--- src/rtl/hash_pkg.sv ---
// Shared types and constants for the lookup3 key loader: FSM states, block
// geometry and the issued-word-count helper.
`timescale 1ns/1ps
package hash_pkg;

  localparam int MAX_BYTES   = 255;
  localparam int MIX_GAP     = 4;
  localparam int BLOCK_WORDS = 3;
  localparam int BLOCK_BYTES = 12;
  localparam int BUF_WORDS   = 64;

  typedef enum logic [2:0] {
    S_IDLE,
    S_FILL,
    S_DROP,
    S_ISSUE,
    S_GAP,
    S_WAIT
  } state_t;

  // Whole 3-word blocks needed to cover len bytes (a zero-length key never occurs).
  function automatic logic [7:0] words_for_len(input logic [7:0] len);
    logic [8:0] blocks;
    blocks = (9'(len) + 9'(BLOCK_BYTES - 1)) / 9'(BLOCK_BYTES);
    return 8'(blocks * 9'(BLOCK_WORDS));
  endfunction

endpackage

--- src/rtl/hash_key_loader_if.sv ---
// Byte-stream input and lookup3 core-side signals of the key loader.
// Handshake: a byte moves on a rising edge where in_valid & in_ready are both 1.
`timescale 1ns/1ps
interface hash_key_loader_if;
  import hash_pkg::*;

  logic        in_valid;
  logic [7:0]  in_data;
  logic        in_last;
  logic        in_ready;
  logic        enable;
  logic        onloop;
  logic [7:0]  wcount;
  logic [31:0] word;
  logic [7:0]  key_length;
  logic [7:0]  interval;
  logic        hash_valid;
  logic        err;
  state_t      dbg_state;

  modport master (
    output in_valid, in_data, in_last, hash_valid,
    input  in_ready, enable, onloop, wcount, word, key_length, interval, err, dbg_state
  );

  modport slave (
    input  in_valid, in_data, in_last, hash_valid,
    output in_ready, enable, onloop, wcount, word, key_length, interval, err, dbg_state
  );

endinterface

--- src/rtl/hash_key_buf.sv ---
// 64x32 single-port key buffer with per-byte-lane write enables and a
// registered read port.
`timescale 1ns/1ps
module hash_key_buf import hash_pkg::*; (
  input  logic        clk,
  input  logic        we,
  input  logic [3:0]  be,
  input  logic [5:0]  addr,
  input  logic [31:0] wdata,
  output logic [31:0] rdata
);

  logic [31:0] mem [BUF_WORDS];

  always_ff @(posedge clk) begin
    for (int l = 0; l < 4; l++) begin
      if (we && be[l]) mem[addr][8*l +: 8] <= wdata[8*l +: 8];
    end
    rdata <= mem[addr];
  end

endmodule

--- src/rtl/hash_key_loader.sv ---
// Buffers a byte-stream key and replays it to the lookup3 core in 3-word blocks.
// HASH_KEY_LOADER_BYTESWAP_EN selects big-endian byte packing within each word.
`timescale 1ns/1ps
module hash_key_loader import hash_pkg::*; (
  input  logic CLK,
  input  logic RST,
  hash_key_loader_if.slave bus
);

  state_t      state;
  logic [7:0]  len;
  logic [7:0]  nlen;
  logic [7:0]  rd_idx;
  logic [1:0]  sub;
  logic [7:0]  gap_cnt;
  logic [7:0]  rem;
  logic [7:0]  w_total;
  logic [7:0]  key_len;
  logic        in_ready;
  logic        err;
  logic        accept;

  logic [1:0]  lane;
  logic        wr_en;
  logic [3:0]  wr_be;
  logic [31:0] wr_data;
  logic [5:0]  buf_addr;
  logic [31:0] rdata;

  logic        s1_valid;
  logic        s1_onloop;
  logic [7:0]  s1_wcount;
  logic        in_key;
  logic        issue_en;
  logic        issue_onloop;
  logic [7:0]  issue_wcount;
  logic [31:0] issue_word;

  assign accept = bus.in_valid & in_ready;
  assign nlen   = len + 8'd1;

`ifdef HASH_KEY_LOADER_BYTESWAP_EN
  assign lane = ~len[1:0];
`else
  assign lane = len[1:0];
`endif

  // The first byte of each word writes all lanes so stale bytes read back as 0.
  always_comb begin
    wr_en    = accept && (state == S_IDLE || (state == S_FILL && len != 8'(MAX_BYTES)));
    wr_data  = 32'(bus.in_data) << {lane, 3'b000};
    wr_be    = (len[1:0] == 2'd0) ? 4'hF : (4'b0001 << lane);
    buf_addr = wr_en ? len[7:2] : rd_idx[5:0];
  end

  hash_key_buf u_buf (
    .clk   (CLK),
    .we    (wr_en),
    .be    (wr_be),
    .addr  (buf_addr),
    .wdata (wr_data),
    .rdata (rdata)
  );

  always_ff @(posedge CLK) begin
    if (!RST) begin
      state    <= S_IDLE;
      len      <= '0;
      rd_idx   <= '0;
      sub      <= '0;
      gap_cnt  <= '0;
      rem      <= '0;
      w_total  <= '0;
      key_len  <= '0;
      in_ready <= 1'b1;
      err      <= 1'b0;
    end else begin
      err <= 1'b0;
      case (state)
        S_IDLE, S_FILL: begin
          if (accept) begin
            if (state == S_FILL && len == 8'(MAX_BYTES)) begin
              err   <= 1'b1;
              len   <= '0;
              state <= bus.in_last ? S_IDLE : S_DROP;
            end else if (bus.in_last) begin
              key_len  <= nlen;
              w_total  <= words_for_len(nlen);
              rem      <= nlen;
              rd_idx   <= '0;
              sub      <= '0;
              len      <= '0;
              in_ready <= 1'b0;
              state    <= S_ISSUE;
            end else begin
              len   <= nlen;
              state <= S_FILL;
            end
          end
        end
        S_DROP: begin
          if (accept && bus.in_last) state <= S_IDLE;
        end
        S_ISSUE: begin
          rd_idx <= rd_idx + 8'd1;
          sub    <= sub + 2'd1;
          if (sub == 2'(BLOCK_WORDS - 1)) begin
            sub <= '0;
            if (rd_idx == w_total - 8'd1) begin
              state <= S_WAIT;
            end else begin
              rem     <= rem - 8'(BLOCK_BYTES);
              gap_cnt <= '0;
              state   <= S_GAP;
            end
          end
        end
        S_GAP: begin
          gap_cnt <= gap_cnt + 8'd1;
          if (gap_cnt == 8'(MIX_GAP - 1)) state <= S_ISSUE;
        end
        S_WAIT: begin
          if (bus.hash_valid) begin
            in_ready <= 1'b1;
            state    <= S_IDLE;
          end
        end
        default: begin
          in_ready <= 1'b1;
          state    <= S_IDLE;
        end
      endcase
    end
  end

  // Two-stage read pipeline: buffer read, then output register with padding mask.
  assign in_key = {s1_wcount, 2'b00} < {2'b00, key_len};

  always_ff @(posedge CLK) begin
    if (!RST) begin
      s1_valid     <= 1'b0;
      s1_onloop    <= 1'b0;
      s1_wcount    <= '0;
      issue_en     <= 1'b0;
      issue_onloop <= 1'b0;
      issue_wcount <= '0;
      issue_word   <= '0;
    end else begin
      s1_valid     <= (state == S_ISSUE);
      s1_onloop    <= (rem > 8'(BLOCK_BYTES));
      s1_wcount    <= rd_idx;
      issue_en     <= s1_valid;
      issue_onloop <= s1_valid & s1_onloop;
      issue_wcount <= s1_valid ? s1_wcount : '0;
      issue_word   <= (s1_valid && in_key) ? rdata : '0;
    end
  end

  assign bus.in_ready   = in_ready;
  assign bus.enable     = issue_en;
  assign bus.onloop     = issue_onloop;
  assign bus.wcount     = issue_wcount;
  assign bus.word       = issue_word;
  assign bus.key_length = key_len;
  assign bus.interval   = 8'(MIX_GAP);
  assign bus.err        = err;
  assign bus.dbg_state  = state;

endmodule
--- src/flat_wrapper.sv ---
// flat-port wrapper written by rule: the top's interface ports become plain ports
module hash_key_loader_flat import hash_pkg::*;
  (CLK, RST, bus_in_valid, bus_in_data, bus_in_last, bus_hash_valid, bus_in_ready, bus_enable, bus_onloop, bus_wcount, bus_word, bus_key_length, bus_interval, bus_err, bus_dbg_state);
  hash_key_loader_if bus_i ();
  input  logic CLK;
  input  logic RST;
  input wire logic [$bits(bus_i.in_valid)-1:0] bus_in_valid;
  input wire logic [$bits(bus_i.in_data)-1:0] bus_in_data;
  input wire logic [$bits(bus_i.in_last)-1:0] bus_in_last;
  input wire logic [$bits(bus_i.hash_valid)-1:0] bus_hash_valid;
  output wire logic [$bits(bus_i.in_ready)-1:0] bus_in_ready;
  output wire logic [$bits(bus_i.enable)-1:0] bus_enable;
  output wire logic [$bits(bus_i.onloop)-1:0] bus_onloop;
  output wire logic [$bits(bus_i.wcount)-1:0] bus_wcount;
  output wire logic [$bits(bus_i.word)-1:0] bus_word;
  output wire logic [$bits(bus_i.key_length)-1:0] bus_key_length;
  output wire logic [$bits(bus_i.interval)-1:0] bus_interval;
  output wire logic [$bits(bus_i.err)-1:0] bus_err;
  output wire logic [$bits(bus_i.dbg_state)-1:0] bus_dbg_state;
  assign bus_i.in_valid = bus_in_valid;
  assign bus_i.in_data = bus_in_data;
  assign bus_i.in_last = bus_in_last;
  assign bus_i.hash_valid = bus_hash_valid;
  assign bus_in_ready = bus_i.in_ready;
  assign bus_enable = bus_i.enable;
  assign bus_onloop = bus_i.onloop;
  assign bus_wcount = bus_i.wcount;
  assign bus_word = bus_i.word;
  assign bus_key_length = bus_i.key_length;
  assign bus_interval = bus_i.interval;
  assign bus_err = bus_i.err;
  assign bus_dbg_state = bus_i.dbg_state;
  hash_key_loader u_core (.CLK(CLK), .RST(RST), .bus(bus_i));
endmodule
--- config.mk ---
export PLATFORM = asap7
export DESIGN_NAME = hash_key_loader_flat
export DESIGN_NICKNAME = d
export VERILOG_FILES = /design/src/rtl/hash_pkg.sv /design/src/rtl/hash_key_loader_if.sv /design/src/rtl/hash_key_buf.sv /design/src/rtl/hash_key_loader.sv /design/src/flat_wrapper.sv
export SDC_FILE = /design/constraint.sdc
export NUM_CORES = 2
export LEC_CHECK = 0
export ABC_AREA = 1
export ABC_CLOCK_PERIOD_IN_PS = 712
export BUFFER_PORTS_ARGS = -buffer_cell BUFx3_ASAP7_75t_R
export CORE_UTILIZATION = 55
export CORNER = TC
export CTS_BUF_LIST = BUFx8_ASAP7_75t_R BUFx16f_ASAP7_75t_R
export DETAILED_ROUTE_END_ITERATION = 12
export HOLD_SLACK_MARGIN = 15.0
export PLACE_DENSITY = 0.73
export SLEW_MARGIN = 30
export SYNTH_ARGS = -nofsm -noshare
export SYNTH_HDL_FRONTEND = slang
export SYNTH_SLANG_ARGS = --single-unit
export TNS_END_PERCENT = 10
--- constraint.sdc ---
# times in ps, capacitances in fF
create_clock -name CLK -period 712 [get_ports CLK]
set_input_delay 35.6 -clock CLK [delete_from_list [all_inputs] [get_ports CLK]]
set_output_delay 35.6 -clock CLK [all_outputs]
set_load 10 [all_outputs]
# Word level (Yosys, flattened, before mapping)
# Memory sizes are Yosys's and may differ from the RTL's. A register that Yosys moved wholly into a read port is not among the register bits.
# Cells that the tools add are included.
totals:
  register_bits: 107
  latchBits: 0
  ramBits: 2048
  romBits: 0
  inputBits: 13
  output_inout_bits: 63
  elab_cells: 125
  memories: 1
classes:
  addsub: 7
  mul: 1
  div_mod_pow: 1
  magnitude_cmp: 2
  n_eq_ne: 18
  n_shift: 2
  mux: 46
  bitwise_logic: 4
  reduce_logical: 26
memory_table:
  columns: ["memory", "words", "width", "read_ports", "rd_clocked_by_memory_dff", "wr", "line_no", "source"]
  rows:
  - ["u_core.u_buf.mem", 64, 32, 1, 1, 1, "hash_key_buf.sv:13", "logic [31:0] mem [BUF_WORDS];"]
ops:
  columns: ["cell", "n"]
  rows:
  - ["8-bit two-way mux", 12]
  - ["8-bit one-hot mux with 2 select lines", 3]
  - ["8-bit by 5-bit left shift with 32-bit output", 1]
  - ["8-bit by 1-bit adder with 8-bit output, second input constant", 3]
  - ["3-bit two-way mux", 6]
  - ["3-bit one-hot mux with 5 select lines", 1]
  - ["1-bit two-way mux", 14]
  - ["2-bit two-way mux", 6]
  - ["10-bit by 8-bit < comparator with 1-bit output", 1]
  - ["5-bit AND reduction", 2]
  - ["8-bit by 4-bit adder with 9-bit output, second input constant", 1]
  - ["9-bit by 4-bit divider with 9-bit output, second input constant", 1]
  - ["1-bit logical AND", 9]
  - ["9-bit by 2-bit multiplier with 8-bit output, second input constant", 1]
  - ["8-bit by 2-bit == test with 1-bit output, second input constant", 1]
  - ["8-bit == test", 1]
  - ["8-bit == test, second input constant", 1]
  - ["8-bit by 4-bit greater-than comparator with 1-bit output, second input constant", 1]
  - ["2-bit by 1-bit != test with 1-bit output, second input constant", 4]
  - ["2-bit != test, second input constant", 4]
  - ["8-bit != test, second input constant", 1]
  - ["4-bit AND reduction", 2]
  - ["8-bit by 1-bit subtractor with 8-bit output, second input constant", 1]
  - ["8-bit by 4-bit subtractor with 8-bit output, second input constant", 1]
  - ["21 further kinds", 29]

# Depth between registers and ports, before layout
depth:
  ltp_word: 7
  ltp_mapped: 20
  depth_no_buf: 17

# Modules after synthesis
# A second synthesis with hierarchy kept.
unflattened:
  cells_unflattened: 12460
  area_unflattened_um2: 1627.522
by_module_without_submodules:
  columns: ["module", "instances", "cells_each", "area_each_um2"]
  rows:
  - ["hash_key_buf", 1, 11794, 1546.923]
  - ["hash_key_loader", 1, 666, 80.598]

# Worst setup path before layout
# Ideal clock, no wire load.
synth_timing:
  path_type: "reg2reg"
  start: "register u_core.len[3]"
  end: "memory u_core.u_buf.mem[20][5]"
  arrival_time_ps: 459.9
  slack_ps: 230.7
  path_stages_with_launch: 18
  path_buffers: 4
  period_less_slack_ps: 481.3
  path_cell_list: "DFFHQNx1 > NOR2x2 > NAND3x2 > NOR3x2 > AO21x2 > NOR2x2 > INVx4 > NAND2x1 > OA21x2 > BUFx6f > INVx4 > AND3x4 > BUFx3 > AND3x1 > BUFx4f > BUFx3 > AO21x1 > OAI21x1"
synth_between:
  elab_chain_len: 7
synth_lines:
  columns: ["item", "line_no", "source"]
  rows:
  - ["start, declared", "hash_key_loader.sv:11", "logic [7:0] len;"]
  - ["start signal, assigned", "hash_key_loader.sv:96", "len <= nlen;"]
  - ["8-bit != test", "hash_key_loader.sv:50", "wr_en = accept && (state == S_IDLE || (state == S_FILL && len != 8'(MAX_BYTES)));"]
  - ["1-bit logical AND", "hash_key_loader.sv:50", null]
  - ["1-bit logical OR", "hash_key_loader.sv:50", null]
  - ["1-bit logical AND", "hash_key_loader.sv:50", null]
  - ["1-bit logical AND", "hash_key_buf.sv:17", "if (we && be[l]) mem[addr][8*l +: 8] <= wdata[8*l +: 8];"]
  - ["1-bit two-way mux", "hash_key_buf.sv:17", null]
  - ["1-bit two-way mux (implied by the code)", "hash_key_buf.sv:17", null]
  - ["end, declared", "hash_key_buf.sv:13", null]
# Several ways; a longest one is shown, not always the timed one.

# Worst setup path in the final report
layout_timing:
  start: "register u_core.len[4]"
  end: "register u_core.u_buf.rdata[18] (read register of u_core.u_buf.mem)"
layout_between:
  elab_chain_len: 5
layout_lines:
  columns: ["item", "line_no", "source"]
  rows:
  - ["8-bit != test", "hash_key_loader.sv:50", null]
  - ["1-bit logical AND", "hash_key_loader.sv:50", null]
  - ["1-bit logical OR", "hash_key_loader.sv:50", null]
  - ["1-bit logical AND", "hash_key_loader.sv:50", null]
  - ["6-bit two-way mux *", "hash_key_loader.sv:53", "buf_addr = wr_en ? len[7:2] : rd_idx[5:0];"]
  - ["end, declared", "hash_key_buf.sv:10", "output logic [31:0] rdata"]
# Every way passes the cells marked *; elsewhere a longest branch is shown, timed or not.
# A chain may end at the register's enable or synchronous reset.

==> out/metrics.yaml <==
dp_slack_ps: 25.8
n_antenna_cell: 0
grt_overflow: 0
grt_max_degree: 171
drt_first_pass_iters: 5
wl_per_cell_um: 2.86
yosys_warnings: 1
grt_pass1_wl_mm: 52.5
vdd_drop_max_mv: 4.33
ys_ff_latch: 2186
postPlaceCellArea_sq_um: 1520
hpwl_mm: 22.0
core_area_sq_um: 2860
rows: 198
gp_congestion: 0.587
synth_area_sq_um: 1580
htreeDepth: 3
status: "finished clean"
rsz0062_at_grt: "no"
cp_max_fo: 43
post-route-cell-area_sq_um: 1590
clkTransAtPathRegs_ps: 18
cts_buffer_depth: 3
cts_tree: "done"
final_util_pct: 55.4
total_power_mw: 11.8
setup_tns_ps: 0
cp.required_ps: 797
slew_headroom_pct: 12.5
drive_above_1_share_pct: 19.6
r2r.worst_path.cells: 19
synth.avg_cell_area_sq_um: 0.128
grt_pass1_vias: 90830
die_h_um: 55.6
cts_setup_buffers: 0
dieArea_sq_um: 3100
hold-path-cell-count: 3
cts_buffers: 120
p_leak_nw: 1580
nets: 11700
worstSetupEndpointType: "flop"
grt.total_usage_pct: 13.3
finalSetupViolCount: 0
cap_violations: 0
vias: 103182
criticalPathCategory: "flop to flop"
ys_seq_area_share_pct: 40.3
area_delta_synth_final_pct: 0.316
fin_ws_ps: 11.8
syn_inst: 12409
die_x_um: 55.6
pwr_density_cell_nw_per_um2: 7460
synth-main-ff-cell: "DFFHQNx1"
ys_types: 44
final_max_slew_viol_count: 0
worst_pin_slew_ps: 280
drt-total-wl_mm: 35.4
cp-start-kind: "flop"
fmax_mhz: 1430
clock_latency_ps: 109
fin_skew_ps: 16.5
root_buffer: "BUFx16f"
start_util_pct: 55.3
hp-class: "input port to flop"
crit_arrival_ps: 785
async_flop_share_pct: 0
vias_per_cell: 8.33
period_share_pct: 98.3
ant_nets: 0
portBuffers: 67
fin_crit_ps: 700
initialDrtViolationCount: 2094
cts_sinks: 2186
ios: 76
hold_viol_final: 0
drc_errors: 0
==> cell families (layout without fill, tap and decap cells) <==
| group | Yosys count | count (layout) | synth area share, % |
|---|---|---|---|
| AOI/OAI and AO/OA | 4501 | 4501 | 27.9 |
| xor gates and xnor gates | 18 | 18 | 0.182 |
| adders and majority gates | 1 | 1 | 0.00829 |
| buffers and inverters | 1453 | 826 | 7.98 |
| DFF | 2186 | 2186 | 40.3 |
| other | 2 | 8 | 0.00553 |
| and+or+nand+nor | 4248 | 4248 | 23.6 |
==> layer usage <==
metal,global-route usage (%),up-vias,wire (um)
M1,-,39233,-
M2,32.5,57335,13500
M3,27.7,6200,17300
M4,2.73,410,3980
M5,1.58,4,620
M6,0,0,3
M7,0,-,0
==> placed cells by master, fill, tap and decap left out, drive strengths merged, types with 2 or more instances in the layout <==
| cell type | netlist | routed |
|---|---|---|
| XNOR2 | 3 | 3 |
| OR2 | 2 | 2 |
| DFFHQN | 2186 | 2186 |
| OR5 | 2 | 2 |
| OAI21 | 782 | 782 |
| AND5 | 3 | 3 |
| BUF | 1216 | 517 |
| AOI211 | 5 | 5 |
| NOR2 | 3713 | 3713 |
| AO21 | 2094 | 2094 |
| NAND2 | 202 | 202 |
| OA21 | 1566 | 1566 |
| OR3 | 10 | 10 |
| AND2 | 63 | 63 |
| AND3 | 242 | 242 |
| AOI221 | 2 | 2 |
| OR4 | 2 | 2 |
| NAND3 | 3 | 3 |
| AND4 | 3 | 3 |
| AO22 | 6 | 6 |
| NOR3 | 3 | 3 |
| AOI21 | 32 | 32 |
| CKINVDC | 0 | 2 |
| AO32 | 2 | 2 |
| OA211 | 11 | 11 |
| INV | 237 | 307 |
| TIELO | 1 | 7 |
| XOR2 | 15 | 15 |
==> what timing repair did <==
action | CTS | global route
hold buffers | 28 | 0
endpoints found under the setup margin | 0 | 52
resized for setup | 0 | 6
endpoints found under the hold margin | 87 | 0
==> sequential cells by signal, indices dropped and copies added, names as in the netlist, 7 cells and up <==
signal                 flops
u_core.bus.word           32
u_core.rd_idx              8
u_core.s1_wcount           8
u_core.u_buf.rdata        32
u_core.bus.key_length      8
u_core.len                 8
u_core.rem                 8
u_core.bus.wcount          8
u_core.u_buf.mem        2048
u_core.w_total             7
u_core.gap_cnt             8
==> power breakdown <==
part	internal [mW]	total, mW	switching, mW
combinational	2.07	4.74	2.67
clock	1.41	2.74	1.33
sequential	4.14	4.36	0.215
total	7.62	11.8	4.22
==> metrics by stage <==
stage                     hold WS [ps]  cells
after floorplan                   52.3  12415
after global placement            53.5  12078
after global routing              24.3  12384
after detailed placement          54.5  12100
after CTS                         15.1  12351
final                             32.3  12384
==> worst paths after layout <==
check	startpoint	endpoint	slack (ps)
setup / recovery	u_core.len[4]	u_core.u_buf.rdata[18]	12
hold reg to reg	u_core.rd_idx[2]	u_core.s1_wcount[2]	49
hold / removal	bus_in_data[6]	u_core.u_buf.mem[28][30]	32
setup reg to reg	u_core.len[4]	u_core.u_buf.rdata[18]	12
==> worst max-delay path, stage by stage (launching register included) <==
cell and delay, ps:
DFFHQNx2 75, NOR2x2 31, NAND3x2 38, NOR3x2 26
AO21x2 39, NOR2x2 31, INVx4 23, NAND2x2 18
NAND2x2 25, BUFx6f 38, BUFx6f 36, BUFx24 35
BUFx24 48, NOR2x1 21, OA21x2 25, OA21x2 22
OAI21x1 18, NAND2x1 25, NOR2x1 24, NAND2x1 21
==> final cells by class <==
class,count,area (sq um)
fill,13986,1280
multi-input combinational,8768,819
sequential,2186,637
timing repair buffer,366,50.1
clock buffer,151,46.2
tap,596,17.4
inverter,237,11.5
clock inverter,72,5.63
tie,8,0.350
==> cells in the mapped netlist, types with 3 or more instances <==
cell type	n	area share (%)
AND5x1	3	0.022
AND3x1	234	1.3
AO21x1	2091	12
OAI21x1	782	5.8
BUFx4f	120	0.88
INVx1	183	0.51
BUFx12f	6	0.10
BUFx3	271	1.5
BUFx2	595	2.7
AND3x4	8	0.10
INVx2	51	0.19
AO22x1	6	0.050
AND4x1	3	0.019
AOI211x1	5	0.055
OR3x1	10	0.055
DFFHQNx1	2186	40
AOI21x1	32	0.24
NOR2x2	4	0.037
NAND2x1	200	1.1
XNOR2x2	3	0.030
BUFx6f	214	2.0
OA21x2	1566	10
NOR2x1	3709	21
XOR2x2	15	0.15
BUFx5	10	0.074
AO21x2	3	0.019
OA211x2	11	0.081
AND2x2	63	0.35
Power figures use the tool's default switching activity.
